[src/rtl/bin_to_bcd2.sv]
// bin_to_bcd2: sequential shift-and-add-3 converter from binary to two-digit packed BCD
module bin_to_bcd2 #(
    parameter int BIN_W = 7
) (
    input  logic             clk,
    input  logic             rst,
    input  logic             start,
    input  logic [BIN_W-1:0] bin_in,
    output logic             busy,
    output logic             done,
    output logic [7:0]       bcd_out,
    output logic             ovf
);
    typedef enum logic [1:0] {IDLE, SHIFT, DONE} state_t;
    state_t state;
    logic [BIN_W-1:0] sr;
    logic [11:0] scratch, adj;
    logic [11+BIN_W:0] sh;
    logic [3:0] cnt;
    logic oor;
    // add 3 to every nibble >= 5; nibbles never exceed 9 here, so no carry crosses nibbles
    always_comb begin
        adj = scratch;
        for (int i = 0; i < 3; i++)
            adj[4*i +: 4] = (scratch[4*i +: 4] >= 4'd5) ? scratch[4*i +: 4] + 4'd3 : scratch[4*i +: 4];
    end
    assign sh = {adj, sr} << 1;
    // control FSM with registered handshake outputs; the result register only moves on the done edge
    always_ff @(posedge clk or posedge rst) begin
        if (rst) begin
            state   <= IDLE;
            busy    <= 1'b0;
            done    <= 1'b0;
            bcd_out <= 8'h00;
            ovf     <= 1'b0;
            sr      <= '0;
            scratch <= '0;
            cnt     <= '0;
            oor     <= 1'b0;
        end else begin
            case (state)
                IDLE, DONE: begin
                    done <= 1'b0;
                    if (start) begin
                        state   <= SHIFT;
                        busy    <= 1'b1;
                        sr      <= bin_in;
                        scratch <= '0;
                        cnt     <= 4'(BIN_W);
                        oor     <= 32'(bin_in) > 32'd99;
                    end else begin
                        state <= IDLE;
                    end
                end
                SHIFT: begin
                    scratch <= sh[11+BIN_W:BIN_W];
                    sr      <= sh[BIN_W-1:0];
                    cnt     <= cnt - 4'd1;
                    if (cnt == 4'd1) begin
                        state   <= DONE;
                        busy    <= 1'b0;
                        done    <= 1'b1;
                        bcd_out <= oor ? 8'hFF : sh[BIN_W+7:BIN_W];
                        ovf     <= oor;
                    end
                end
                default: state <= IDLE;
            endcase
        end
    end
endmodule

[config.mk]
export PLATFORM = ihp-sg13g2
export DESIGN_NAME = bin_to_bcd2
export DESIGN_NICKNAME = d
export VERILOG_FILES = /design/src/rtl/bin_to_bcd2.sv
export SDC_FILE = /design/constraint.sdc
export NUM_CORES = 1
export LEC_CHECK = 0
export BUFFER_PORTS_ARGS = -buffer_cell sg13g2_buf_4
export CORE_MARGIN = 20
export CORE_UTILIZATION = 50
export CTS_CLUSTER_SIZE = 4
export DETAILED_ROUTE_END_ITERATION = 8
export PLACE_DENSITY_LB_ADDON = 0.05
export SLEW_MARGIN = 20
export SYNTH_ARGS = -nofsm -noshare
export SYNTH_HDL_FRONTEND = slang
export SYNTH_SLANG_ARGS = --single-unit
[constraint.sdc]
create_clock -name clk -period 0.9 [get_ports clk]
set_input_delay 0.09 -clock clk [delete_from_list [all_inputs] [get_ports clk]]
set_output_delay 0.09 -clock clk [all_outputs]
set_load 0.1 [all_outputs]
==> summary.md, run 1 <==
| Metric | Value |
|---|---|
| Status | `complete, no violations` |
| Port Buffer Count | `20` |
| Post-Route WL | `around 4.9 mm` |
| I/O pin count | `21` |
| Pwr/cell area | `1878 nW/um2` |
| Sum Neg Setup Slack | `0 ns` |
| Worst setup margin | `around 0.017 ns` |
| Drt via density | `5.909` |
| Congestion Overflow GR | `0` |
| CP Class | `flip-flop to flip-flop` |
| Avg WL per Cell | `23.44 um` |
| Commonest cells post-synth | `33 x dfrbpq_1, 22 x nand2_1, 17 x a22oi_1, 16 x inv_1, 11 x o21ai_1` |
| Number of synthesized register bits | `33` |
| Leakage power | `about 0.12 uW` |
| Peak VDD IR | `between 15,000 and 20,000 uV` |
| Core Box Area | `4932 um2` |
| ANT nets after route | `0` |
| Total number of yosys warnings | `1` |
| Synth Cell Area | `2665 um2` |
| Worst setup SP type | `flip-flop` |
| Post-synthesis cell type count | `23` |
| Area leader, netlist | `dfrbpq_1` |
| DRC errors left | `0` |
| GP Congestion | `~0.48` |
| Final-report hold violation count | `0` |
| Die W | `113.0 um` |
| Worst Hold Class | `primary input to flip-flop` |
| CP Capture Type | `flip-flop` |
| Total track usage | `about 5.7%` |
| Most frequent cell after synthesis | `dfrbpq_1` |
| First-pass GRT wire length | `7.725 mm` |
| Yosys top cell area share | `60.67%` |
| Final worst path period need | `slightly below 0.9 ns` |
| Ant diodes | `0` |
| Worst-Margin Slew | `0.1727 ns` |
| Largest net degree at the start of global routing | `9` |
| Tcrit/Tclk final | `98.15%` |
| Crit path max fanout | `5` |
| Max-fanout violation count | `0` |
| Die Span Y | `113.0 um` |
| Clock skew | `0.004584 ns` |
| Setup Viol. Count Final | `0` |
| Hold_buf cts | `0` |
| Worst skew pair latency | `0.22 ns` |
| Clock transition at path regs | `0.04 ns` |
| Clock sinks | `33` |
| Top cells by area, synth | `dfrbpq_1 61%, a22oi_1 6.9%, nand2_1 6.0%, o21ai_1 3.7%, nor3_1 3.4%` |
| Die ar. | `roughly 13,000 um2` |
| Max Cap Viol | `0` |
| Row count | `18` |
| DRT iter0 DRCs | `58` |
| CTS root buffer | `buf_4` |
| Final Max Tran Viols | `0` |
| Syn Area/Cell | `between 15 and 20 um2` |
| Crit path DAT | `between 0.9 and 1 ns` |
| Data required time of the critical path | `1.00 ns` |
| Area Growth Syn to Fin | `25.53%` |
| Vias in the first global route | `1,272` |
| Place WS | `0.001714 ns` |
| Initial antenna violation count | `0` |
| Post-DP HPWL | `3.517 mm` |
| Synth Net Count | `162` |
| Slew HR | `93.11%` |
| Vias | `1,235` |
| Num tapcells | `0` |
| CTS tree | `done` |
| Share of post-route cells with drive strength above 1 | `23.92%` |
| RSZ-0062 raised after global routing | `true` |
| Cells after Synth | `152` |
| CTS Buf Count | `9` |
| Clock Path Buffers | `2` |
| # H-tree levels | `3` |
| 1st-pass router iterations | `4` |
| Main flop type after synthesis | `dfrbpq_1` |
| Layout Nets | `approximately 210` |
| Starting Density | `between 50% and 60%` |
| Register area share after synthesis | `60.67%` |
| Fmax | `1132 MHz` |
power breakdown:
group          total (uW)  switching (uW)  internal [uW]
clock network         749             359            389
logic                2390            1520            862
registers            3150             302           2850
total                6280            2190           4100
worst max-delay path: stages, from the launching register on:
cell	delay, ns
dfrbpq_1	0.18
buf_1	0.10
nor2b_2	0.10
nor2_2	0.08
buf_8	0.09
buf_1	0.07
o21ai_1	0.09
nand2_1	0.06
path summary, 6_finish.rpt:
kind | slack (ns) | cells past startpoint | startpoint | end
min | 0.05 | 3 | bin_in[6] | oor
max reg2reg | 0.02 | 7 | state[0] | scratch[3]
max in group asynchronous | 0.45 | 3 | rst | sr[3]
min reg2reg | 0.29 | 2 | sr[1] | sr[1]
max | 0.02 | 7 | state[0] | scratch[3]
min in group asynchronous | 0.21 | 2 | rst | scratch[3]
flip-flops by register name (all words and copies together) (netlist names):
name and flops:
bcd_out 8, busy 1, cnt 4, done 1
oor 1, ovf 1, scratch 8, sr 7
state 2
through the flow:
stage | utilization (%) | cells | cell area [um2] | hold WS [ns] | total power (uW)
after floorplan | - | 152 | 2665 | 0.1907 | 4683
after global placement | 61.88 | 186 | 3052 | 0.2702 | 5310
after detailed placement | 61.88 | 186 | 3052 | 0.2770 | 5357
after CTS | 65.67 | 204 | 3239 | 0.04759 | 6136
after global routing | 67.84 | 209 | 3346 | 0.04212 | 6630
final | 67.84 | 209 | 3346 | 0.05399 | 6283
kinds of logic (layout without fill, tap and decap cells):
| family | count (synthesis) | count (layout) | synth area share (%) |
|---|---|---|---|
| XOR/XNOR | 1 | 1 | 0.5447 |
| flip-flops | 33 | 33 | 60.67 |
| buffers and inverters | 22 | 79 | 6.060 |
| AO/OA/AOI/OAI | 39 | 39 | 14.68 |
| AND/OR/NAND/NOR | 57 | 57 | 18.04 |
metal layers:
metal | track usage (%) | routed length, um | vias up
Metal5 | 0 | 0 | -
Metal4 | 0 | 203 | 0
Metal2 | 14.42 | 2545 | 550
Metal3 | 9.023 | 2149 | 34
Metal1 | - | - | 651
layout make-up:
cell class                 instances  area [um2]
clock buffer                       9       130.6
clock inverter                     7       38.10
fill                             247        1586
inverter                          16       87.09
multi-input combinational         97       909.0
sequential                        33        1618
timing repair buffer              47       562.5
repair_timing:
item                                    in CTS  in global routing
setup buffers                                2                  5
endpoints found under the setup margin       7                 21
resized for setup                            1                 11
pin swaps                                    1                  4
cell usage in the layout (no fill, tap or decap), drive strengths merged, types with 3 or more instances in the layout:
cell and n:
buf 56, dfrbpq 33, inv 23, nand2 22
a22oi 17, o21ai 11, nor2 11, nor3 10
a21oi 9, nor2b 3, or2 3
Power figures use the tool's default switching activity.
==> inputs of run 2 (changes only) <==
--- a/config.mk
+++ b/config.mk
@@ -10,6 +10,7 @@
 export CORE_UTILIZATION = 50
 export CTS_CLUSTER_SIZE = 4
 export DETAILED_ROUTE_END_ITERATION = 8
+export GPL_TIMING_DRIVEN = 0
 export PLACE_DENSITY_LB_ADDON = 0.05
 export SLEW_MARGIN = 20
 export SYNTH_ARGS = -nofsm -noshare
==> run 2 against run 1 <==
The run now ends with setup timing unresolved. Non-clock buffer count did not move. Register-to-register slack got worse by 0.02 ns. Worst hold slack improved by 0.0023 ns. Total power rose by 1.5%. Via count rose by 4.5%. Maximum frequency fell by 2.6%. Critical path depth fell by 1. Clock-buffer cell count did not move. Clock skew rose by 0.0013 ns. Sequential cell count did not move. Die area did not move.
==> summary.md, run 2 (same netlist as run 1, synthesis figures left out) <==
| Metric | Value |
|---|---|
| Status | `finished with violations` |
| Failing checks | `setup timing` |
| CP startpoint | `state[0]` |
| Area Growth Syn to Fin | `29.27%` |
| Post-DP HPWL | `3.444 mm (-2.1%)` |
| Post-Route WL | `4.908 mm (+0.20%)` |
| Layout Nets | `214 (unchanged)` |
| Cell Area, Placed | `3028 um2 (-0.77%)` |
| CTS root buffer | `buf_4` |
| Sum Neg Setup Slack | `-0.006751 ns (-0.006751 ns)` |
| Vias | `1,290 (+4.5%)` |
| GRT Metal2 Usage | `14.15% (-0.27 points)` |
| Die Span Y | `113.0 um (unchanged)` |
| Setup Viol. Count Final | `1 (+1)` |
| 1st-pass router iterations | `4 (unchanged)` |
| Most common cell after layout, fill and taps aside | `buf_4` |
| Metal4 Usage GRT | `0% (unchanged)` |
| Max Cap Viol | `0 (unchanged)` |
| Die W | `113.0 um (unchanged)` |
| Avg WL per Cell | `23.48 um (+0.20%)` |
| R2R Path End | `ovf` |
| Filler cells | `225 (-8.9%)` |
| Crit path cell chain | `nor2b_2 > nand3_1 > buf_4 > buf_8 > buf_16 > o21ai_1` |
| Place WS | `-0.1551 ns (-0.1568 ns)` |
| Peak VDD IR | `9560 uV (-39%)` |
| GP Congestion | `0.4890 (+2.1%)` |
| Worst setup margin | `-0.006751 ns (-0.02336 ns)` |
| Largest net degree at the start of global routing | `9 (unchanged)` |
| Num tapcells | `0 (unchanged)` |
| Max-fanout violation count | `0 (unchanged)` |
| CP Capture Type | `flip-flop` |
| Data required time of the critical path | `0.97 ns (-0.03 ns)` |
| Final worst path period need | `0.9068 ns (+0.02336 ns)` |
| CP bufs+invs | `3 (unchanged)` |
| Clock transition at path regs | `0.04 ns (about the same)` |
| CP endpoint | `ovf` |
| Worst path top cell family by delay | `buffers and inverters` |
| Fmax | `1103 MHz (-2.6%)` |
| Initial antenna violation count | `0 (unchanged)` |
| Crit path DAT | `0.98 ns (about the same)` |
| CP Class | `flip-flop to flip-flop` |
| DRC errors left | `0 (unchanged)` |
| Drt via density | `6.172 (+4.5%)` |
| Final core occ | `69.87% (+2.0 points)` |
| Crit. path cell count | `6 (-1)` |
| I/O pin count | `21 (unchanged)` |
| Starting Density | `54.05% (unchanged)` |
| Tcrit/Tclk final | `100.8% (+2.6 points)` |
| # H-tree levels | `3 (unchanged)` |
| Congestion Overflow GR | `0 (unchanged)` |
| R2r worst-path depth | `6 (-1)` |
| Pwr/cell area | `1851 nW/um2 (-1.4%)` |
| Final instance area | `3446 um2 (+3.0%)` |
| Biggest registers after layout | `bcd_out (8), scratch (8), sr (7)` |
| Port Buffer Count | `20 (unchanged)` |
| Clock skew | `0.005889 ns (+0.001304 ns)` |
| Hold-critical path depth | `3 (unchanged)` |
| CTS Buf Count | `9 (unchanged)` |
| Worst Hold Class | `primary input to flip-flop` |
| DRT iter0 DRCs | `102 (+76%)` |
| Gr busiest metal | `Metal2` |
| First-pass GRT wire length | `7.689 mm (-0.47%)` |
| Final-report hold violation count | `0 (unchanged)` |
| Slowest cell on the critical path | `dfrbpq_2` |
| Worst path max stage delay | `0.19 ns (about the same)` |
| Worst-Margin Slew | `0.2267 ns (+0.05404 ns)` |
| Clock sinks | `33 (unchanged)` |
| Total track usage | `5.542% (-0.15 points)` |
| Final Max Tran Viols | `0 (unchanged)` |
| CTS tree | `done` |
| Die ar. | `12,770 um2 (unchanged)` |
| Row count | `18 (unchanged)` |
| Most frequent cells in the layout | `31 x buf_4, 30 x dfrbpq_1, 23 x inv_1, 22 x nand2_1, 17 x a22oi_1` |
| Leakage power | `0.1185 uW (-1.0%)` |
| Clock Path Buffers | `2 (unchanged)` |
| Metal3 Resource Use GR | `8.707% (-0.32 points)` |
| RSZ-0062 raised after global routing | `true` |
| Ant diodes | `0 (unchanged)` |
| Worst skew pair latency | `0.22 ns (about the same)` |
| ANT nets after route | `0 (unchanged)` |
| Slew HR | `90.96% (-2.2 points)` |
| Overall Power | `6378 uW (+1.5%)` |
| Worst setup SP type | `flip-flop` |
| Critical R2R Launch | `state[0]` |
| Flop2flop setup slack | `-0.007 ns (-0.02 ns)` |
| Vias in the first global route | `1,261 (-0.86%)` |
| Crit path max fanout | `8 (+3)` |
| Share of post-route cells with drive strength above 1 | `27.75% (+3.8 points)` |
| Core Box Area | `4932 um2 (unchanged)` |
run 2: changes by cell type in the layout (fill, tap and decap cells not counted), moves of 2 or more:
cell / change
buf_8: +3
buf_1: -5
dfrbpq_1: -2
dfrbpq_2: +2
run 2: power breakdown:
group	internal (uW)	switching, uW
Sequential	2850	290
Clock	389	362
Combinational	938	1550
Total	4180	2200
run 2: worst min path at each step:
stage                     startpoint  endpoint  slack [ns]
after CTS                  bin_in[6]       oor        0.05
final                      bin_in[6]       oor        0.06
after global routing       bin_in[6]       oor        0.05
after floorplan            bin_in[6]       oor        0.19
after global placement           ovf       ovf        0.27
after detailed placement   bin_in[6]       oor        0.28
run 2: stage by stage:
stage               instances  hold slack [ns]
global route              209          0.05234
finish                    209          0.05625
global placement          172           0.2741
floorplan                 152           0.1907
CTS                       202          0.04976
detailed placement        182           0.2786
run 2: what timing repair did:
item                       in CTS  in global routing
hold buffers                    0                  0
setup buffers                   4                  7
setup endpoints to repair      22                 23
pin swaps                       4                  8
gates resized for setup        13                 13
run 2: per-layer routing:
metal	routed length (um)	share of wire, %
Metal5	0	0
Metal4	201	4.1
Metal3	2144	44
Metal2	2561	52
run 2: layout make-up:
class / instances / area, um2 / share of cell area (%)
plain buffers: 6 / 88.91 / 2.580
clock buffers: 9 / 130.6 / 3.791
flip-flops and latches: 33 / 1622 / 47.08
multi-input cells: 97 / 916.3 / 26.59
repair buffers: 41 / 562.5 / 16.32
inverters: 16 / 87.09 / 2.528
clock inverters: 7 / 38.10 / 1.106
run 2: worst min-delay path, stage by stage:
cell and delay [ns]:
buf_4 0.06, nand4_1 0.05, o21ai_1 0.04
==> inputs of run 3 (changes only) <==
==> constraint.sdc (replaced) <==
create_clock -name clk -period 1.05 [get_ports clk]
set_input_delay 0.105 -clock clk [delete_from_list [all_inputs] [get_ports clk]]
set_output_delay 0.105 -clock clk [all_outputs]
set_load 0.1 [all_outputs]
==> run 3 against run 2 <==
The run now ends clean. Die area stayed put. Wire length is 6.0% lower. Via count is 3.5% lower. Worst hold slack better by 0.018 ns. Largest cell class unchanged. Highest routed layer unchanged.
==> summary.md, run 3 (same netlist as run 1, synthesis figures left out) <==
| Metric | Value |
|---|---|
| Status | `complete, no violations` |
| Filler cells | `249 (+11%)` |
| CP Class | `flip-flop to flip-flop` |
| Final Max Tran Viols | `0 (unchanged)` |
| Ant diodes | `0 (unchanged)` |
| Clock sinks | `33 (unchanged)` |
| Worst path max stage delay | `0.21 ns (+0.02 ns)` |
| RSZ-0062 raised after global routing | `false` |
| Post-DP HPWL | `3.444 mm (unchanged)` |
| Leakage power | `0.1248 uW (+5.3%)` |
| Core Box Area | `4932 um2 (unchanged)` |
| Slowest cell on the critical path | `dfrbpq_1` |
| Crit path DAT | `1.07 ns (+0.09 ns)` |
| CP Capture Type | `flip-flop` |
| DRC errors left | `0 (unchanged)` |
| Die Span Y | `113.0 um (unchanged)` |
| Avg WL per Cell | `22.73 um (-3.2%)` |
| Int Power | `3412 uW (-18%)` |
| Fmax | `1030 MHz (-6.6%)` |
| Die W | `113.0 um (unchanged)` |
| CTS root buffer | `buf_4` |
| Data required time of the critical path | `1.15 ns (+0.18 ns)` |
| Final core occ | `65.86% (-4.0 points)` |
| Clock share of power | `12.3% (+0.5 points)` |
| CP bufs+invs | `3 (unchanged)` |
| Largest net degree at the start of global routing | `9 (unchanged)` |
| Layout Nets | `208 (-2.8%)` |
| Worst Hold Class | `primary input to flip-flop` |
| Gate power share | `36.5% (-2.5 points)` |
| Most frequent cells in the layout | `33 x dfrbpq_1, 31 x buf_4, 23 x inv_1, 22 x nand2_1, 17 x a22oi_1` |
| DRT iter0 DRCs | `78 (-24%)` |
| Pwr/cell area | `1611 nW/um2 (-13%)` |
| Clock transition at path regs | `0.04 ns (about the same)` |
| Tcrit/Tclk final | `92.49% (-8.3 points)` |
| Clock Path Buffers | `2 (unchanged)` |
| Die ar. | `12,770 um2 (unchanged)` |
| Setup Viol. Count Final | `0 (-1)` |
| Vias | `1,245 (-3.5%)` |
| Place WS | `-0.005085 ns (+0.1500 ns)` |
| Final worst path period need | `0.9711 ns (+0.06436 ns)` |
| CTS tree | `done` |
| ANT nets after route | `0 (unchanged)` |
| Slew HR | `91.04% (about the same)` |
| First-pass GRT wire length | `7.300 mm (-5.1%)` |
| I/O pin count | `21 (unchanged)` |
| Most used cell along the critical path | `buf_4` |
| Biggest registers after layout | `bcd_out (8), scratch (8), sr (7)` |
| GP Congestion | `0.4890 (unchanged)` |
| Worst setup SP type | `flip-flop` |
| Clock skew | `0.006726 ns (+0.0008373 ns)` |
| Worst path top cell family by delay | `buffers and inverters` |
| Row count | `18 (unchanged)` |
| Num tapcells | `0 (unchanged)` |
| Final-report hold violation count | `0 (unchanged)` |
| Vias in the first global route | `1,227 (-2.7%)` |
| Switching pwr | `1821 uW (-17%)` |
| # H-tree levels | `3 (unchanged)` |
| Max Cap Viol | `0 (unchanged)` |
| Sequential power share | `51.2% (+1.9 points)` |
| Total track usage | `5.270% (-0.27 points)` |
| Worst-Margin Slew | `0.2247 ns (-0.002006 ns)` |
| Starting Density | `54.05% (unchanged)` |
| Initial antenna violation count | `0 (unchanged)` |
| Congestion Overflow GR | `0 (unchanged)` |
| Port Buffer Count | `20 (unchanged)` |
| Sw Ratio | `34.80% (+0.32 points)` |
| Worst skew pair latency | `0.22 ns (about the same)` |
| Crit path cell chain | `nor2b_2 > nand3_1 > buf_4 > buf_8 > buf_4 > a21o_1` |
| Crit path max fanout | `8 (unchanged)` |
| Peak VDD IR | `7464 uV (-22%)` |
| Worst setup margin | `0.07889 ns (+0.08564 ns)` |
| Most common cell after layout, fill and taps aside | `dfrbpq_1` |
| Drt via density | `6.133 (-0.64%)` |
| Post-Route WL | `4.614 mm (-6.0%)` |
| Max-fanout violation count | `0 (unchanged)` |
| 1st-pass router iterations | `4 (unchanged)` |
| CTS Buf Count | `9 (unchanged)` |
| Share of post-route cells with drive strength above 1 | `21.18% (-6.6 points)` |
| Area Growth Syn to Fin | `21.85%` |
==> run 3: cell count changes in the layout (fill, tap and decap cells not counted), sizes merged <==
cell	change
buf	-6
==> run 3: area by class of cell <==
| type | instances | area, um2 | share of cell area [%] |
|---|---|---|---|
| buffer | 6 | 74.39 | 2.290 |
| clock buffer | 9 | 130.6 | 4.022 |
| clock inverter | 7 | 38.10 | 1.173 |
| inverter | 16 | 87.09 | 2.682 |
| multi-input combinational | 97 | 890.9 | 27.43 |
| sequential | 33 | 1617 | 49.78 |
| timing repair buffer | 35 | 410.1 | 12.63 |
==> run 3: power groups by stage <==
stage / combinational, uW / sequential (uW) / clock (uW)
final: 1910 / 2680 / 642
after global routing: 2060 / 2720 / 702
after CTS: 1880 / 2680 / 657
after detailed placement: 1860 / 2690 / 0
after global placement: 1780 / 2680 / 0
after floorplan: 740 / 3270 / 0
==> run 3: per-layer routing <==
layer	vias up	GRT usage, %	routed length, um
Metal1	641	-	-
Metal4	0	0	184
Metal2	563	13.04	2395
Metal5	-	0	0
Metal3	41	8.592	2034
==> run 3: final timing paths <==
| path | start | to | slack [ns] | depth (start not counted) |
|---|---|---|---|---|
| worst min register to register | cnt[2] | cnt[2] | 0.29 | 1 |
| min in group asynchronous | rst | scratch[6] | 0.25 | 3 |
| worst min-delay path | bin_in[6] | oor | 0.07 | 3 |
| worst max-delay path | state[0] | busy | 0.08 | 6 |
| worst max register to register | state[0] | busy | 0.08 | 6 |
| max in group asynchronous | rst | cnt[2] | 0.50 | 4 |
==> run 3: through the flow <==
step / total power (uW) / TNS [ns] / instance area [um2] / hold slack [ns] / std cells
floorplan: 4014 / 0 / 2665 / 0.2057 / 152
global placement: 4460 / -3.065 / 2956 / 0.2741 / 172
detailed placement: 4555 / -0.005085 / 3028 / 0.2833 / 182
CTS: 5208 / 0 / 3201 / 0.06476 / 198
global route: 5482 / 0 / 3248 / 0.06756 / 203
finish: 5233 / 0 / 3248 / 0.07381 / 203
==> run 3: what timing repair did <==
item | in CTS | in global routing
hold buffers | 0 | 0
setup buffers | 0 | 5
pin swaps | 0 | 1
endpoints found under the setup margin | 4 | 8
gates resized for setup | 2 | 3
==> run 3: worst min-delay path: stages <==
cell and delay [ns]:
buf_4 0.06, nand4_1 0.05, o21ai_1 0.04
